--- src/rtl/rbu_pkg.sv ---
// Shared types and helpers for the register bank unit and its pair incrementer.
package rbu_pkg;

   typedef enum logic [1:0] {
      IDLE   = 2'd0,
      INC_LO = 2'd1,
      INC_HI = 2'd2,
      DONE   = 2'd3
   } inc_state_t;

   localparam int MAX_SEL_W = 64;

   function automatic int pair_base(input int num_regs, input int num_pairs);
      return num_regs - 2 * num_pairs;
   endfunction

   // Lowest set bit of a select vector; 0 when nothing is set (callers gate with the OR).
   function automatic int lowest_set(input logic [MAX_SEL_W-1:0] vec);
      int idx;
      idx = 0;
      for (int i = MAX_SEL_W - 1; i >= 0; i--) begin
         if (vec[i]) idx = i;
      end
      return idx;
   endfunction

endpackage

--- src/rtl/rbu_pair_incrementer.sv ---
// Byte-serial 16-bit pair increment: low byte first, then high byte plus the latched carry.
module rbu_pair_incrementer
   import rbu_pkg::*;
#(
   parameter int DATA_W    = 8,
   parameter int NUM_PAIRS = 2,
   parameter int IDX_W     = 1
) (
   input  logic                clk,
   input  logic                rst_n,
   input  logic                start_i,
   input  logic [IDX_W-1:0]    idx_i,
   input  logic [2*DATA_W-1:0] pair_val_i,
   output logic                busy_o,
   output logic                done_o,
   output logic                carry_o,
   output logic [IDX_W-1:0]    idx_o,
   output logic                wr_lo_o,
   output logic                wr_hi_o,
   output logic [DATA_W-1:0]   wr_byte_o
);

   inc_state_t       state_q;
   logic [IDX_W-1:0] idx_q;
   logic             lo_carry_q;
   logic             busy_q;
   logic             done_q;
   logic             carry_q;
   logic             idx_ok_s;

   assign idx_ok_s = (int'(idx_i) < NUM_PAIRS);

   // Sequencer with registered busy/done/carry; out-of-range indices never leave IDLE.
   always_ff @(posedge clk or negedge rst_n) begin
      if (!rst_n) begin
         state_q    <= IDLE;
         idx_q      <= '0;
         lo_carry_q <= 1'b0;
         busy_q     <= 1'b0;
         done_q     <= 1'b0;
         carry_q    <= 1'b0;
      end else begin
         done_q <= 1'b0;
         case (state_q)
            IDLE: begin
               if (start_i && idx_ok_s) begin
                  idx_q   <= idx_i;
                  busy_q  <= 1'b1;
                  carry_q <= 1'b0;
                  state_q <= INC_LO;
               end
            end
            INC_LO: begin
               lo_carry_q <= &pair_val_i[DATA_W-1:0];
               state_q    <= INC_HI;
            end
            INC_HI: begin
               carry_q <= lo_carry_q & (&pair_val_i[2*DATA_W-1:DATA_W]);
               busy_q  <= 1'b0;
               done_q  <= 1'b1;
               state_q <= DONE;
            end
            DONE: begin
               state_q <= IDLE;
            end
            default: begin
               state_q <= IDLE;
            end
         endcase
      end
   end

   // Byte write strobes and the value to write for the current step.
   always_comb begin
      wr_lo_o   = 1'b0;
      wr_hi_o   = 1'b0;
      wr_byte_o = '0;
      case (state_q)
         INC_LO: begin
            wr_lo_o   = 1'b1;
            wr_byte_o = pair_val_i[DATA_W-1:0] + {{(DATA_W-1){1'b0}}, 1'b1};
         end
         INC_HI: begin
            wr_hi_o   = 1'b1;
            wr_byte_o = pair_val_i[2*DATA_W-1:DATA_W] + {{(DATA_W-1){1'b0}}, lo_carry_q};
         end
         default: begin
            wr_byte_o = '0;
         end
      endcase
   end

   assign busy_o  = busy_q;
   assign done_o  = done_q;
   assign carry_o = carry_q;
   assign idx_o   = idx_q;

endmodule

--- src/rtl/register_bank_unit.sv ---
// General-purpose register bank with paired address registers, bus drive muxes,
// select-conflict detection and a byte-serial pair incrementer.
module register_bank_unit
   import rbu_pkg::*;
#(
   parameter int  DATA_W    = 8,
   parameter int  NUM_REGS  = 8,
   parameter int  NUM_PAIRS = 2,
   localparam int IDX_W     = (NUM_PAIRS > 1) ? $clog2(NUM_PAIRS) : 1
) (
   input  logic                       clk,
   input  logic                       rst_n,
   input  logic [NUM_REGS-1:0]        ld_i,
   input  logic [NUM_REGS-1:0]        sel_i,
   input  logic [NUM_PAIRS-1:0]       ld_pair_i,
   input  logic [NUM_PAIRS-1:0]       sel_pair_i,
   input  logic [DATA_W-1:0]          data_in_i,
   input  logic [2*DATA_W-1:0]        addr_in_i,
   input  logic                       inc_start_i,
   input  logic [IDX_W-1:0]           inc_pair_idx_i,
   input  logic                       err_clr_i,
   output logic [DATA_W-1:0]          data_out_o,
   output logic                       data_oe_o,
   output logic [2*DATA_W-1:0]        addr_out_o,
   output logic                       addr_oe_o,
   output logic [NUM_REGS*DATA_W-1:0] regs_flat_o,
   output logic                       inc_busy_o,
   output logic                       inc_done_o,
   output logic                       inc_carry_o,
   output logic                       sel_conflict_o,
   output logic                       ld_collision_o
);

   localparam int PB = pair_base(NUM_REGS, NUM_PAIRS);

   logic [DATA_W-1:0]   regs_q [NUM_REGS];
   logic [DATA_W-1:0]   regs_d [NUM_REGS];
   logic [DATA_W-1:0]   pair_byte_s [NUM_REGS];
   logic [2*DATA_W-1:0] pair_val_s [NUM_PAIRS];
   logic [NUM_REGS-1:0] pair_ld_s, target_s, busy_mask_s, inc_wr_s;
   logic [2*DATA_W-1:0] inc_pair_val_s;
   logic [IDX_W-1:0]    inc_idx_s;
   logic [DATA_W-1:0]   inc_byte_s;
   logic                inc_wr_lo_s, inc_wr_hi_s;
   logic                multi_sel_s, collide_s;
   logic                sel_conflict_q, ld_collision_q;
   int                  data_sel_s, addr_sel_s;

   // Per-register view of the pair structure: high byte sits at the even offset from PB.
   for (genvar r = 0; r < NUM_REGS; r++) begin : g_reg
      assign regs_flat_o[r*DATA_W +: DATA_W] = regs_q[r];
      if (r >= PB) begin : g_pair_member
         localparam int P     = (r - PB) / 2;
         localparam bit IS_HI = ((r - PB) % 2) == 0;
         assign pair_ld_s[r]   = ld_pair_i[P];
         assign target_s[r]    = (inc_idx_s == IDX_W'(P));
         assign pair_byte_s[r] = IS_HI ? addr_in_i[2*DATA_W-1:DATA_W] : addr_in_i[DATA_W-1:0];
         assign inc_wr_s[r]    = target_s[r] & (IS_HI ? inc_wr_hi_s : inc_wr_lo_s);
      end else begin : g_plain
         assign pair_ld_s[r]   = 1'b0;
         assign target_s[r]    = 1'b0;
         assign pair_byte_s[r] = '0;
         assign inc_wr_s[r]    = 1'b0;
      end
   end

   for (genvar p = 0; p < NUM_PAIRS; p++) begin : g_pair
      assign pair_val_s[p] = {regs_q[PB+2*p], regs_q[PB+2*p+1]};
   end

   assign busy_mask_s = inc_busy_o ? target_s : '0;
   assign collide_s   = |((ld_i | pair_ld_s) & busy_mask_s);
   assign multi_sel_s = (|(sel_i & (sel_i - NUM_REGS'(1'b1))))
                      | (|(sel_pair_i & (sel_pair_i - NUM_PAIRS'(1'b1))));

   // Current value of the pair the incrementer is working on.
   always_comb begin
      inc_pair_val_s = '0;
      for (int p = 0; p < NUM_PAIRS; p++) begin
         inc_pair_val_s = (inc_idx_s == IDX_W'(p)) ? pair_val_s[p] : inc_pair_val_s;
      end
   end

   rbu_pair_incrementer #(
      .DATA_W    (DATA_W),
      .NUM_PAIRS (NUM_PAIRS),
      .IDX_W     (IDX_W)
   ) u_inc (
      .clk        (clk),
      .rst_n      (rst_n),
      .start_i    (inc_start_i),
      .idx_i      (inc_pair_idx_i),
      .pair_val_i (inc_pair_val_s),
      .busy_o     (inc_busy_o),
      .done_o     (inc_done_o),
      .carry_o    (inc_carry_o),
      .idx_o      (inc_idx_s),
      .wr_lo_o    (inc_wr_lo_s),
      .wr_hi_o    (inc_wr_hi_s),
      .wr_byte_o  (inc_byte_s)
   );

   // Write priority: incrementer, then frozen busy pair, then pair load, then byte load.
   always_comb begin
      for (int r = 0; r < NUM_REGS; r++) begin
         if (inc_wr_s[r])         regs_d[r] = inc_byte_s;
         else if (busy_mask_s[r]) regs_d[r] = regs_q[r];
         else if (pair_ld_s[r])   regs_d[r] = pair_byte_s[r];
         else if (ld_i[r])        regs_d[r] = data_in_i;
         else                     regs_d[r] = regs_q[r];
      end
   end

   // Drive muxes resolve multiple selects to the lowest index.
   always_comb begin
      data_sel_s = lowest_set(MAX_SEL_W'(sel_i));
      addr_sel_s = lowest_set(MAX_SEL_W'(sel_pair_i));
      data_out_o = '0;
      addr_out_o = '0;
      for (int r = 0; r < NUM_REGS; r++) begin
         data_out_o = (data_oe_o && (r == data_sel_s)) ? regs_q[r] : data_out_o;
      end
      for (int p = 0; p < NUM_PAIRS; p++) begin
         addr_out_o = (addr_oe_o && (p == addr_sel_s)) ? pair_val_s[p] : addr_out_o;
      end
   end

   assign data_oe_o = |sel_i;
   assign addr_oe_o = |sel_pair_i;

   // Register storage and sticky error flags (a new error beats err_clr).
   always_ff @(posedge clk or negedge rst_n) begin
      if (!rst_n) begin
         for (int r = 0; r < NUM_REGS; r++) regs_q[r] <= '0;
         sel_conflict_q <= 1'b0;
         ld_collision_q <= 1'b0;
      end else begin
         regs_q         <= regs_d;
         sel_conflict_q <= multi_sel_s ? 1'b1 : (err_clr_i ? 1'b0 : sel_conflict_q);
         ld_collision_q <= collide_s   ? 1'b1 : (err_clr_i ? 1'b0 : ld_collision_q);
      end
   end

   assign sel_conflict_o = sel_conflict_q;
   assign ld_collision_o = ld_collision_q;

endmodule

--- config.mk ---
export PLATFORM = ihp-sg13g2
export DESIGN_NAME = register_bank_unit
export DESIGN_NICKNAME = d
export VERILOG_FILES = /design/src/rtl/rbu_pkg.sv /design/src/rtl/rbu_pair_incrementer.sv /design/src/rtl/register_bank_unit.sv
export SDC_FILE = /design/constraint.sdc
export NUM_CORES = 1
export LEC_CHECK = 0
export BUFFER_PORTS_ARGS = -buffer_cell sg13g2_buf_2
export CORE_MARGIN = 18
export CORE_UTILIZATION = 54
export DETAILED_ROUTE_END_ITERATION = 7
export PLACE_DENSITY = 0.82
export SLEW_MARGIN = 40
export SYNTH_ARGS = -nofsm -noshare
export SYNTH_HDL_FRONTEND = slang
export SYNTH_SLANG_ARGS = --single-unit
--- constraint.sdc ---
create_clock -name clk -period 1.55 [get_ports clk]
set_input_delay 0.2325 -clock clk [delete_from_list [all_inputs] [get_ports clk]]
set_output_delay 0.2325 -clock clk [all_outputs]
set_load 0.02 [all_outputs]
## Word level (Yosys, flattened, before mapping)

Index checks and enable logic that the tools add are counted.

| operators by class | value |
|---|---|
| order comparisons | 0 |
| divide/modulo/power cells | 0 |
| reduce and logical (&&, ||, !) cells | 37 |
| $mul | 0 |
| bitwise logic cells | 15 |
| mux-type cells | 50 |
| shifts and indexed selects | 0 |
| eq/ne operators | 16 |
| add/sub/neg operators | 4 |

Operators by type and width:

| cell | number |
|---|---|
| 8-bit 2-to-1 mux | 25 |
| 4-bit by 32-bit equality test with 1-bit output (first input constant) | 4 |
| 32-bit 2-to-1 mux | 4 |
| 2-bit by 32-bit equality test with 1-bit output (first input constant) | 2 |
| 3-bit by 32-bit equality test with 1-bit output (first input constant) | 2 |
| 32-bit zero test | 2 |
| 16-bit 2-to-1 mux | 3 |
| 8-bit OR reduction | 3 |
| 2-bit AND reduction | 10 |
| 8-bit AND | 2 |
| 8-bit case mux with 2 select lines | 1 |
| 8-bit AND reduction | 2 |
| 3-bit 2-to-1 mux | 5 |
| 3-bit nonzero test | 4 |
| 1-bit logical AND | 10 |
| 8-bit by 1-bit adder with 8-bit output | 1 |
| 8-bit by 1-bit adder with 8-bit output (second input constant) | 1 |
| 1-bit 2-to-1 mux | 8 |
| 2-bit by 1-bit inequality test with 1-bit output (second input constant) | 4 |
| 8-bit OR | 1 |
| 2-bit case mux with 4 select lines | 1 |
| 8-bit by 1-bit subtractor with 8-bit output (second input constant) | 1 |
| 2-bit nonzero test | 3 |
| 1-bit AND | 5 |
| 11 further kinds | 18 |

| storage, ports and cells | value |
|---|---|
| memory bits (writable) | 0 |
| memories kept | 0 |
| word-level logic and storage cells | 138 |
| latch bits | 0 |
| bits in read-only memories | 0 |
| register bits after elaboration | 73 |
| bits of input ports | 49 |
| output and inout port bits | 95 |

## Longest topological paths before layout

Gate-level depths: netlist of the first run.

| depth | value |
|---|---|
| word-level depth | 18 |
| gate-level depth with buffers | 9 |
| depth with buffers taken out | 6 |

## By module

A second synthesis of the first run with hierarchy kept.

| second synthesis, totals | value |
|---|---|
| cells, all modules | 529 |
| area total of the unflattened synthesis | 8582.9 um^2 |

By module, submodules not included:

| module | instances | sequential area each (um^2) | area an instance (um^2) | cells each |
|---|---|---|---|---|
| register_bank_unit | 1 | 3233.3 | 7565.1 | 455 |
| rbu_pair_incrementer | 1 | 342.9 | 1017.8 | 74 |

## Worst setup path before layout of the first run

Ideal clock, no wire load.

| timing | value |
|---|---|
| path type | input to output |
| from | in sel_i[3] |
| to | out data_out_o[5] |
| required time | 1317 ps |
| stages on the path | 8 |
| slack | 156 ps |
| arrival time | 1162 ps |
| path buffers | 3 |
| cells stage by stage | buf_2 inv_1 a221oi_1 buf_2 buf_8 mux2_1 nand2_1 nand4_1 |

| on the way | value |
|---|---|
| longest elaborated chain between the ends | 14 |
| elaborated cells between the ends (all ways) | 29 |
| those cells by class | eq/ne (7); mux (12); reduce/logical (10) |

RTL lines:

| item | line | source |
|---|---|---|
| from (decl) | register_bank_unit.sv:14 | `input logic [NUM_REGS-1:0] sel_i,` |
| 3-bit 2-to-1 mux | rbu_pkg.sv:22 | `if (vec[i]) idx = i;` |
| 32-bit 2-to-1 mux (3 in a row) | rbu_pkg.sv:22 |  |
| 32-bit zero test | register_bank_unit.sv:121 | `data_out_o = (data_oe_o && (r == data_sel_s)) ? regs_q[r] : data_out_o;` |
| 1-bit logical AND | register_bank_unit.sv:121 |  |
| 8-bit 2-to-1 mux (7 in a row) | register_bank_unit.sv:121 |  |
| 8-bit 2-to-1 mux * | register_bank_unit.sv:121 |  |
| to (decl) | register_bank_unit.sv:22 | `output logic [DATA_W-1:0] data_out_o,` |

Every way passes the cells marked *; elsewhere a longest branch is shown, timed or not.

## Final worst setup path of the first run

| timing | value |
|---|---|
| from | in sel_i[6] |
| to | out data_out_o[7] |

| on the way | value |
|---|---|
| longest elaborated chain between the ends | 17 |
| elaborated cells between the ends (all ways) | 32 |
| those cells by class | eq/ne (7); mux (15); reduce/logical (10) |

RTL lines:

| item | line |
|---|---|
| 3-bit 2-to-1 mux (4 in a row) | rbu_pkg.sv:22 |
| 32-bit 2-to-1 mux (3 in a row) | rbu_pkg.sv:22 |
| 32-bit zero test | register_bank_unit.sv:121 |
| 1-bit logical AND | register_bank_unit.sv:121 |
| 8-bit 2-to-1 mux (7 in a row) | register_bank_unit.sv:121 |
| 8-bit 2-to-1 mux * | register_bank_unit.sv:121 |

Marks and branches as above.

==> results of run 1 <==
-- cells in the mapped netlist (6+ instances only) --
master	instances	area (um^2)
nand2_1	74	537
dfrbpq_1	73	3580
o21ai_1	51	463
mux2_1	49	889
a21oi_1	41	372
a221oi_1	30	435
nor2_1	25	181
nor2b_1	23	209
buf_1	22	160
inv_1	22	120
a22oi_1	21	228
nand3_1	13	118
and2_1	11	99.8
nor3_1	11	99.8
and3_1	10	127
buf_2	10	90.7
nand4_1	10	109
nand2b_1	8	72.6
or2_1	8	72.6
nor2_2	6	65.3
-- layout by cell type, fill, tap and decap left out, types with 25 or more instances in the layout --
| cell | n |
|---|---|
| dfrbpq_1 | 73 |
| o21ai_1 | 51 |
| nand2_1 | 73 |
| a221oi_1 | 30 |
| buf_1 | 59 |
| nor2_1 | 25 |
| inv_1 | 28 |
| buf_2 | 141 |
| a21oi_1 | 41 |
| mux2_1 | 49 |
-- power by group through the flow --
stage | Clock (mW) | Sequential (mW) | Combinational [mW]
6_report | 1.33 | 3.83 | 2.99
5_1_grt | 1.41 | 3.90 | 3.23
4_1_cts | 1.34 | 3.82 | 2.95
3_5_place_dp | 0 | 3.85 | 2.93
3_3_place_gp | 0 | 3.84 | 2.86
2_1_floorplan | 0 | 3.94 | 1.69
-- metrics by stage --
stage               power (mW)  setup slack, ns
global placement          6.70           0.0701
floorplan                 5.63            0.156
finish                    8.15           0.0533
CTS                       8.11           0.0463
global route              8.54          -0.0169
detailed placement        6.78           0.0503
-- sequential cells by signal, summed over array words and instances (netlist names) --
name              cells
u_inc.done_o          1
u_inc.idx_o           1
regs_flat_o          64
u_inc.lo_carry_q      1
u_inc.carry_o         1
u_inc.busy_o          1
sel_conflict_o        1
ld_collision_o        1
u_inc.state_q         2
-- worst min-delay path by stage --
| stage | startpoint | endpoint | slack (ns) |
|---|---|---|---|
| 2_1_floorplan | u_inc.state_q[0] | u_inc.state_q[0] | 0.28 |
| 3_3_place_gp | u_inc.carry_o | u_inc.carry_o | 0.29 |
| 3_5_place_dp | u_inc.carry_o | u_inc.carry_o | 0.30 |
| 4_1_cts | inc_pair_idx_i | u_inc.idx_o | 0.06 |
| 5_1_grt | inc_pair_idx_i | u_inc.idx_o | 0.05 |
| 6_report | inc_pair_idx_i | u_inc.idx_o | 0.07 |
-- cells by family after synthesis --
logic type,synth area share [%]
xor+xnor,0.170
compound gates,18.2
buf+inv,6.56
simple gates,22.6
flops,41.9
mux,10.6
-- routing by layer --
metal	vias to the layer above	part of all wire (%)
Metal5	-	0.18
Metal4	6	8.4
Metal3	326	45
Metal2	2320	46
Metal1	2411	-
-- area by class of cell --
class / count / area [um^2] / area share, %
clock inverters: 7 / 38.1 / 0.367
inverters: 23 / 129 / 1.24
repair buffers: 204 / 1830 / 17.6
flip-flops and latches: 73 / 3580 / 34.5
multi-input cells: 416 / 4410 / 42.5
clock buffers: 17 / 392 / 3.78
-- critical path: cells and delay by family --
kind	cells	cell delay, ns
compound gates	1	0.16
buf+inv	4	0.46
mux	1	0.16
simple gates	3	0.24
-- repair_timing --
action	4_1_cts	5_1_grt
endpoints found under the setup margin	0	6
setup buffers	0	2
resized for setup	0	7
==> impl_metrics.ini, run 1 <==
[synthesis]
syn_area_per_cell_um2 = 15.5
yosys_warnings = 1
synth_cell_types = 38
ys_seq_elements = 73
syn_inst = 552
syn_area_um2 = 8540
ys_seq_area_share_pct = 41.9
syn-num-nets = 601
synth_flop_cell = dfrbpq_1

[pwr]
p_comb_share_pct = 36.7
switchingPower_mw = 2.90
clkPwrFrac_pct = 16.3
vdd_drop_max_mv = 11.6
pwr-share-seq_pct = 47.0
switching_share_pct = 35.6
internal-power_mw = 5.25
power_density_nw_per_um2 = 786
power.leakage_nw = 396

[clocking]
cts_buffers = 17
cts-root-buf = buf_4
cts_tree = built
cts_max_level = 4
holdBufCountCts = 0
clock_latency_ns = 0.34
path_clk_slew_ns = 0.03
clock_sinks = 73
cts_buffer_depth = 2

[sta]
fin_crit_sh_pct = 96.6
fin_skew_ns = 0.00392
drv_fanout = 1
slew_headroom_pct = 88.3
max_freq_mhz = 668
fin_tns_setup_ns = 0
period_needed_ns = 1.50
drv_slew = 0
hold_viol = 0
worst_slew_pin_slew_ns = 0.294
final-setup-viol-count = 0
hold_slack_ns = 0.0675

[place]
placed_area_um2 = 9850
portBuffers = 143
dp.cells = 714
gp_congestion = 0.539
dp_hpwl_um = 19100

[die]
start_util_pct = 54.7
rows = 33
die_w_um = 162
pin_count = 144
taps = 0
dieArea_um2 = 26200
dieHeight_um = 162
core-area_um2 = 15600

[detailed_routing]
firstDrtPassIters = 5
wl_metal3_um = 10600
wirelength_um = 23600
postRouteAntennaNets = 0
drtIter0Drc = 523
wl_metal4_um = 1980
drt_drc_violations_left = 0
viasPerCell = 6.84
vias = 5063
wirelength_metal2_um = 11000
post_drt_wl_per_cell_um = 31.9

[critical_path]
startpoint_type = input port
crit_path_start = sel_i[6]
cp_max_fo = 8
required_ns = 1.32
endpoint = data_out_o[7]
r2r_slack_ns = 0.23
max_stage_delay_ns = 0.18
crit_chain = buf_16, nand2b_1, a221oi_1, buf_4, buf_16, mux2_1, nand2_2, nand4_1, buf_2
critPathMostFrequentCell = buf_16
critPathKind = in -> out
arrival_ns = 1.26
r2r-start = u_inc.idx_o
slowest_stage = buf_4
timing.rr.end = regs_flat_o[51]
cp-end-kind = primary output
ff2ff_path_depth = 6

[run]
maxCapViolCount = 0

[grt]
grt_pass1_wl_um = 34800
gr-usage-metal3_pct = 18.8
antenna_found_initial = 0
grt_max_degree = 17
grtUsageTotal_pct = 11.9
metal2_usage_pct = 29.6
use_metal4_pct = 0.611
busiest_layer = Metal2
globalRoute.totalOverflow = 0
grt_pass1_vias = 4792

[finish]
final_nets = 784
drive_above_1_share_pct = 24.2
area_delta_synth_final_pct = 21.4
diodes = 0
stdcell_count = 740
post-route-util_pct = 66.4
finalInstanceArea_um2 = 10400
n_fill_cell = 772

[outcome]
violations = fanout limit
outcome = complete, but fails checks

[hold_path]
hold_path.class = in -> reg
holdPathStages = 3
No activity file was read; power rests on OpenSTA's default activity.
==> inputs of run 2 (changes only) <==
- CORE_UTILIZATION: 54 -> 58
- PLACE_DENSITY: 0.82 -> 0.87
- REMOVE_ABC_BUFFERS: default -> 1
- clock period: 1.55 -> 1.75 ns (I/O delays scaled with it)
==> impl_metrics.ini, run 2 (synthesis gave the netlist of run 1 again) <==
[sta]
fin_skew_ns = 0.0121
fin_crit_sh_pct = 94.2
drv_fanout = 1
hold_viol = 0
period_needed_ns = 1.65
drv_slew = 0
rsz0062_at_grt = false
final-setup-viol-count = 0
slew_headroom_pct = 87.2
worst_slew_pin_slew_ns = 0.321
fin_tns_setup_ns = 0
max_freq_mhz = 606

[critical_path]
r2r_slack_ns = 0.31
r2r-start = u_inc.idx_o
startpoint_type = input port
cp-end-kind = primary output
arrival_ns = 1.39
required_ns = 1.49
slowest_stage = a221oi_1
ff2ff_path_depth = 7
max_stage_delay_ns = 0.18
crit_chain = buf_2, inv_1, a221oi_1, buf_4, buf_4, mux2_1, nand2_1, nand4_1, buf_2
timing.rr.end = regs_flat_o[47]
critPathKind = in -> out
cp_max_fo = 8

[finish]
diodes = 0
area_delta_synth_final_pct = 19.8
final_nets = 775
n_fill_cell = 672
final_common_cell = buf_2
stdcell_count = 731
final_cell_mix = 148 x buf_2, 74 x nand2_1, 73 x dfrbpq_1
drive_above_1_share_pct = 24.9
largest_reg_flops = 64

[clocking]
path_clk_slew_ns = 0.03
cts_tree = built
cts_max_level = 4
cts-root-buf = buf_4
clock_sinks = 73
cts_buffer_depth = 2
cts_buffers = 17
clock_latency_ns = 0.34

[detailed_routing]
viasPerCell = 6.94
wirelength_um = 23800
drt_drc_violations_left = 0
firstDrtPassIters = 5
drtIter0Drc = 495
wirelength_metal2_um = 11000
wl_metal4_um = 2140
postRouteAntennaNets = 0
vias = 5072
wl_metal3_um = 10600
post_drt_wl_per_cell_um = 32.5

[place]
dp.cells = 701
portBuffers = 143
gp_congestion = 0.550
dp_hpwl_um = 18900

[grt]
grt_pass1_vias = 4757
antenna_found_initial = 0
globalRoute.totalOverflow = 0
grtUsageTotal_pct = 13.0
grt_pass1_wl_um = 35600
grt_max_degree = 17

[hold_path]
hold_path.class = in -> reg
holdPathStages = 3
min_to = u_inc.idx_o
hp-start = inc_pair_idx_i

[pwr]
power_density_nw_per_um2 = 703
power.leakage_nw = 312
vdd_drop_max_mv = 7.81

[run]
maxCapViolCount = 0

[die]
taps = 0
start_util_pct = 60.3
dieArea_um2 = 24800
rows = 31
core-area_um2 = 14200
die_w_um = 157
dieHeight_um = 157
pin_count = 144

[outcome]
violations = fanout limit
outcome = complete, but fails checks
-- run 2: cell count changes in the layout (fill, tap and decap cells not counted), sizes merged --
cell	change
buf	-9
-- run 2: layer usage --
metal | part of all wire [%] | vias to the layer above | track usage, %
Metal1 | - | 2390 | -
Metal2 | 46 | 2288 | 32.8
Metal3 | 44 | 381 | 20.2
Metal4 | 9.0 | 13 | 0.482
Metal5 | 0.24 | - | 0
-- run 2: how the worst max path moves through the flow --
stage / endpoint / slack [ns] / depth (start not counted) / start
6_report: data_out_o[7] / 0.10 / 9 / sel_i[3]
2_1_floorplan: data_out_o[0] / -0.26 / 5 / sel_i[6]
4_1_cts: data_out_o[7] / 0.02 / 9 / sel_i[3]
5_1_grt: data_out_o[7] / 0.03 / 9 / sel_i[3]
3_3_place_gp: data_out_o[5] / 0.16 / 9 / sel_i[6]
3_5_place_dp: data_out_o[5] / 0.06 / 9 / sel_i[3]
-- run 2: what timing repair did --
item	4_1_cts	5_1_grt
hold buffers	0	0
endpoints found under the setup margin	0	2
resized for setup	0	2
setup buffers	0	6
-- run 2: area by class of cell --
type	instances	area [um^2]	area share [%]
Multi-Input combinational cell	416	4410	43.0
Timing Repair Buffer	195	1700	16.6
Sequential cell	73	3580	34.9
Inverter	23	127	1.24
Clock buffer	17	392	3.83
Clock inverter	7	38.1	0.372
-- run 2: stage by stage --
step / utilization, % / hold WS (ns) / cell area [um^2] / power (mW) / setup WS (ns)
6_report: 72.2 / 0.0908 / 10200 / 7.20 / 0.101
5_1_grt: 72.2 / 0.0627 / 10200 / 7.55 / 0.0328
4_1_cts: 71.8 / 0.0852 / 10200 / 7.15 / 0.0236
3_5_place_dp: 68.8 / 0.298 / 9750 / 5.97 / 0.0643
3_3_place_gp: 68.8 / 0.291 / 9750 / 5.91 / 0.159
2_1_floorplan: - / 0.283 / 8110 / 4.77 / -0.259
-- run 2: where the power goes --
| part | switching, mW | internal, mW | total (mW) |
|---|---|---|---|
| sequential | 0.566 | 2.92 | 3.48 |
| clock | 0.478 | 0.701 | 1.18 |
| combinational | 1.53 | 1.01 | 2.53 |
-- run 2: critical path: cells and delay by family --
kind / cells / cell delay, ns
AOI/OAI and AO/OA: 1 / 0.18
buffers and inverters: 5 / 0.58
muxes: 1 / 0.17
and+or+nand+nor: 2 / 0.19
==> inputs of run 3 (changes only) <==
- CORE_UTILIZATION: 58 -> 54
- PLACE_DENSITY: 0.87 -> 0.82
==> impl_metrics.ini, run 3 (synthesis gave the netlist of run 1 again) <==
[outcome]
outcome = complete, but fails checks
violations = fanout limit

[clocking]
cts-root-buf = buf_4
holdBufCountCts = 0
cts_tree = built
clock_latency_ns = 0.34
ctsResizeCount = 0
path_clk_slew_ns = 0.03
postCtsSetupBuffers = 0
cts_buffer_depth = 2
cts_max_level = 4
cts_buffers = 17
clock_sinks = 73

[sta]
max_freq_mhz = 603
hold_slack_ns = 0.0846
slew_headroom_pct = 81.4
final-setup-viol-count = 0
fin_skew_ns = 0.00692
rsz0062_at_grt = false
worst_slew_pin_slew_ns = 0.466
period_needed_ns = 1.66
hold_viol = 0
drv_fanout = 1
drv_slew = 0
fin_crit_sh_pct = 94.7

[finish]
diodes = 0
final_nets = 769
drive_above_1_share_pct = 24.7
final_common_cell = buf_2
area_delta_synth_final_pct = 19.1
largest_reg_flops = 64
final_cell_mix = 147 x buf_2, 74 x nand2_1, 73 x dfrbpq_1

[run]
maxCapViolCount = 0

[critical_path]
required_ns = 1.49
startpoint_type = input port
r2r_slack_ns = 0.29
cp_max_fo = 8
cp-end-kind = primary output
ff2ff_path_depth = 6
arrival_ns = 1.39
critPathKind = in -> out

[detailed_routing]
firstDrtPassIters = 5
wirelength_um = 24000
drtIter0Drc = 534
drt_drc_violations_left = 0
post_drt_wl_per_cell_um = 33.1
viasPerCell = 6.90
vias = 5004
postRouteAntennaNets = 0

[hold_path]
hold_path.class = in -> reg
holdPathStages = 3

[die]
core-area_um2 = 15600
taps = 0
dieHeight_um = 162
pin_count = 144
start_util_pct = 54.7
dieArea_um2 = 26200
rows = 33
die_w_um = 162

[pwr]
power_density_nw_per_um2 = 707
vdd_drop_max_mv = 14.1
finalPower_mw = 7.20
power.leakage_nw = 409

[grt]
grt_pass1_vias = 4847
grt_max_degree = 17
globalRoute.totalOverflow = 0
grt_pass1_wl_um = 35400
antenna_found_initial = 0
grtUsageTotal_pct = 12.2

[place]
dp_hpwl_um = 19100
gp_congestion = 0.575
portBuffers = 143
## run 3: cell count changes in the layout (fill, tap and decap cells not counted)
cell   delta
buf_2     -1
buf_4     -2
buf_1     -3
## run 3: worst paths after layout
path | from | endpoint
worst min-delay path | inc_pair_idx_i | u_inc.idx_o
max in group asynchronous | rst_n | regs_flat_o[30]
worst max register to register | u_inc.idx_o | regs_flat_o[55]
worst max-delay path | sel_i[3] | data_out_o[5]
min in group asynchronous | rst_n | u_inc.done_o
worst min register to register | u_inc.carry_o | u_inc.carry_o
## run 3: routing by layer
metal | global-route usage, % | routed length, um
Metal2 | 30.2 | 11400
Metal3 | 19.3 | 11200
Metal4 | 0.594 | 1450
Metal5 | 0 | 16
## run 3: worst max-delay path, stage by stage
cell and delay (ns):
buf_2 0.09, inv_1 0.05, a221oi_1 0.15, buf_2 0.18, buf_2 0.18, mux2_1 0.19
nand2_1 0.05, nand4_1 0.10, buf_2 0.13
## run 3: power breakdown
group          internal (mW)  switching, mW
clock network          0.701          0.480
logic                  0.994           1.54
registers               2.92          0.565
## run 3: through the flow
| step | TNS, ns | instance area, um^2 | instances | setup WS (ns) | utilization [%] |
|---|---|---|---|---|---|
| floorplan | -1.97 | 8110 | 512 | -0.259 | - |
| global placement | 0 | 9750 | 701 | 0.168 | 62.4 |
| detailed placement | 0 | 9750 | 701 | 0.101 | 62.4 |
| CTS | 0 | 10200 | 725 | 0.103 | 65.1 |
| global route | 0 | 10200 | 725 | 0.0240 | 65.1 |
| finish | 0 | 10200 | 725 | 0.0928 | 65.1 |
## run 3: final cells by class
class,count,area [um^2]
timing repair buffer,189,1640
fill,771,5450
inverter,23,127
sequential,73,3580
multi-input combinational,416,4410
clock buffer,17,392
clock inverter,7,38.1
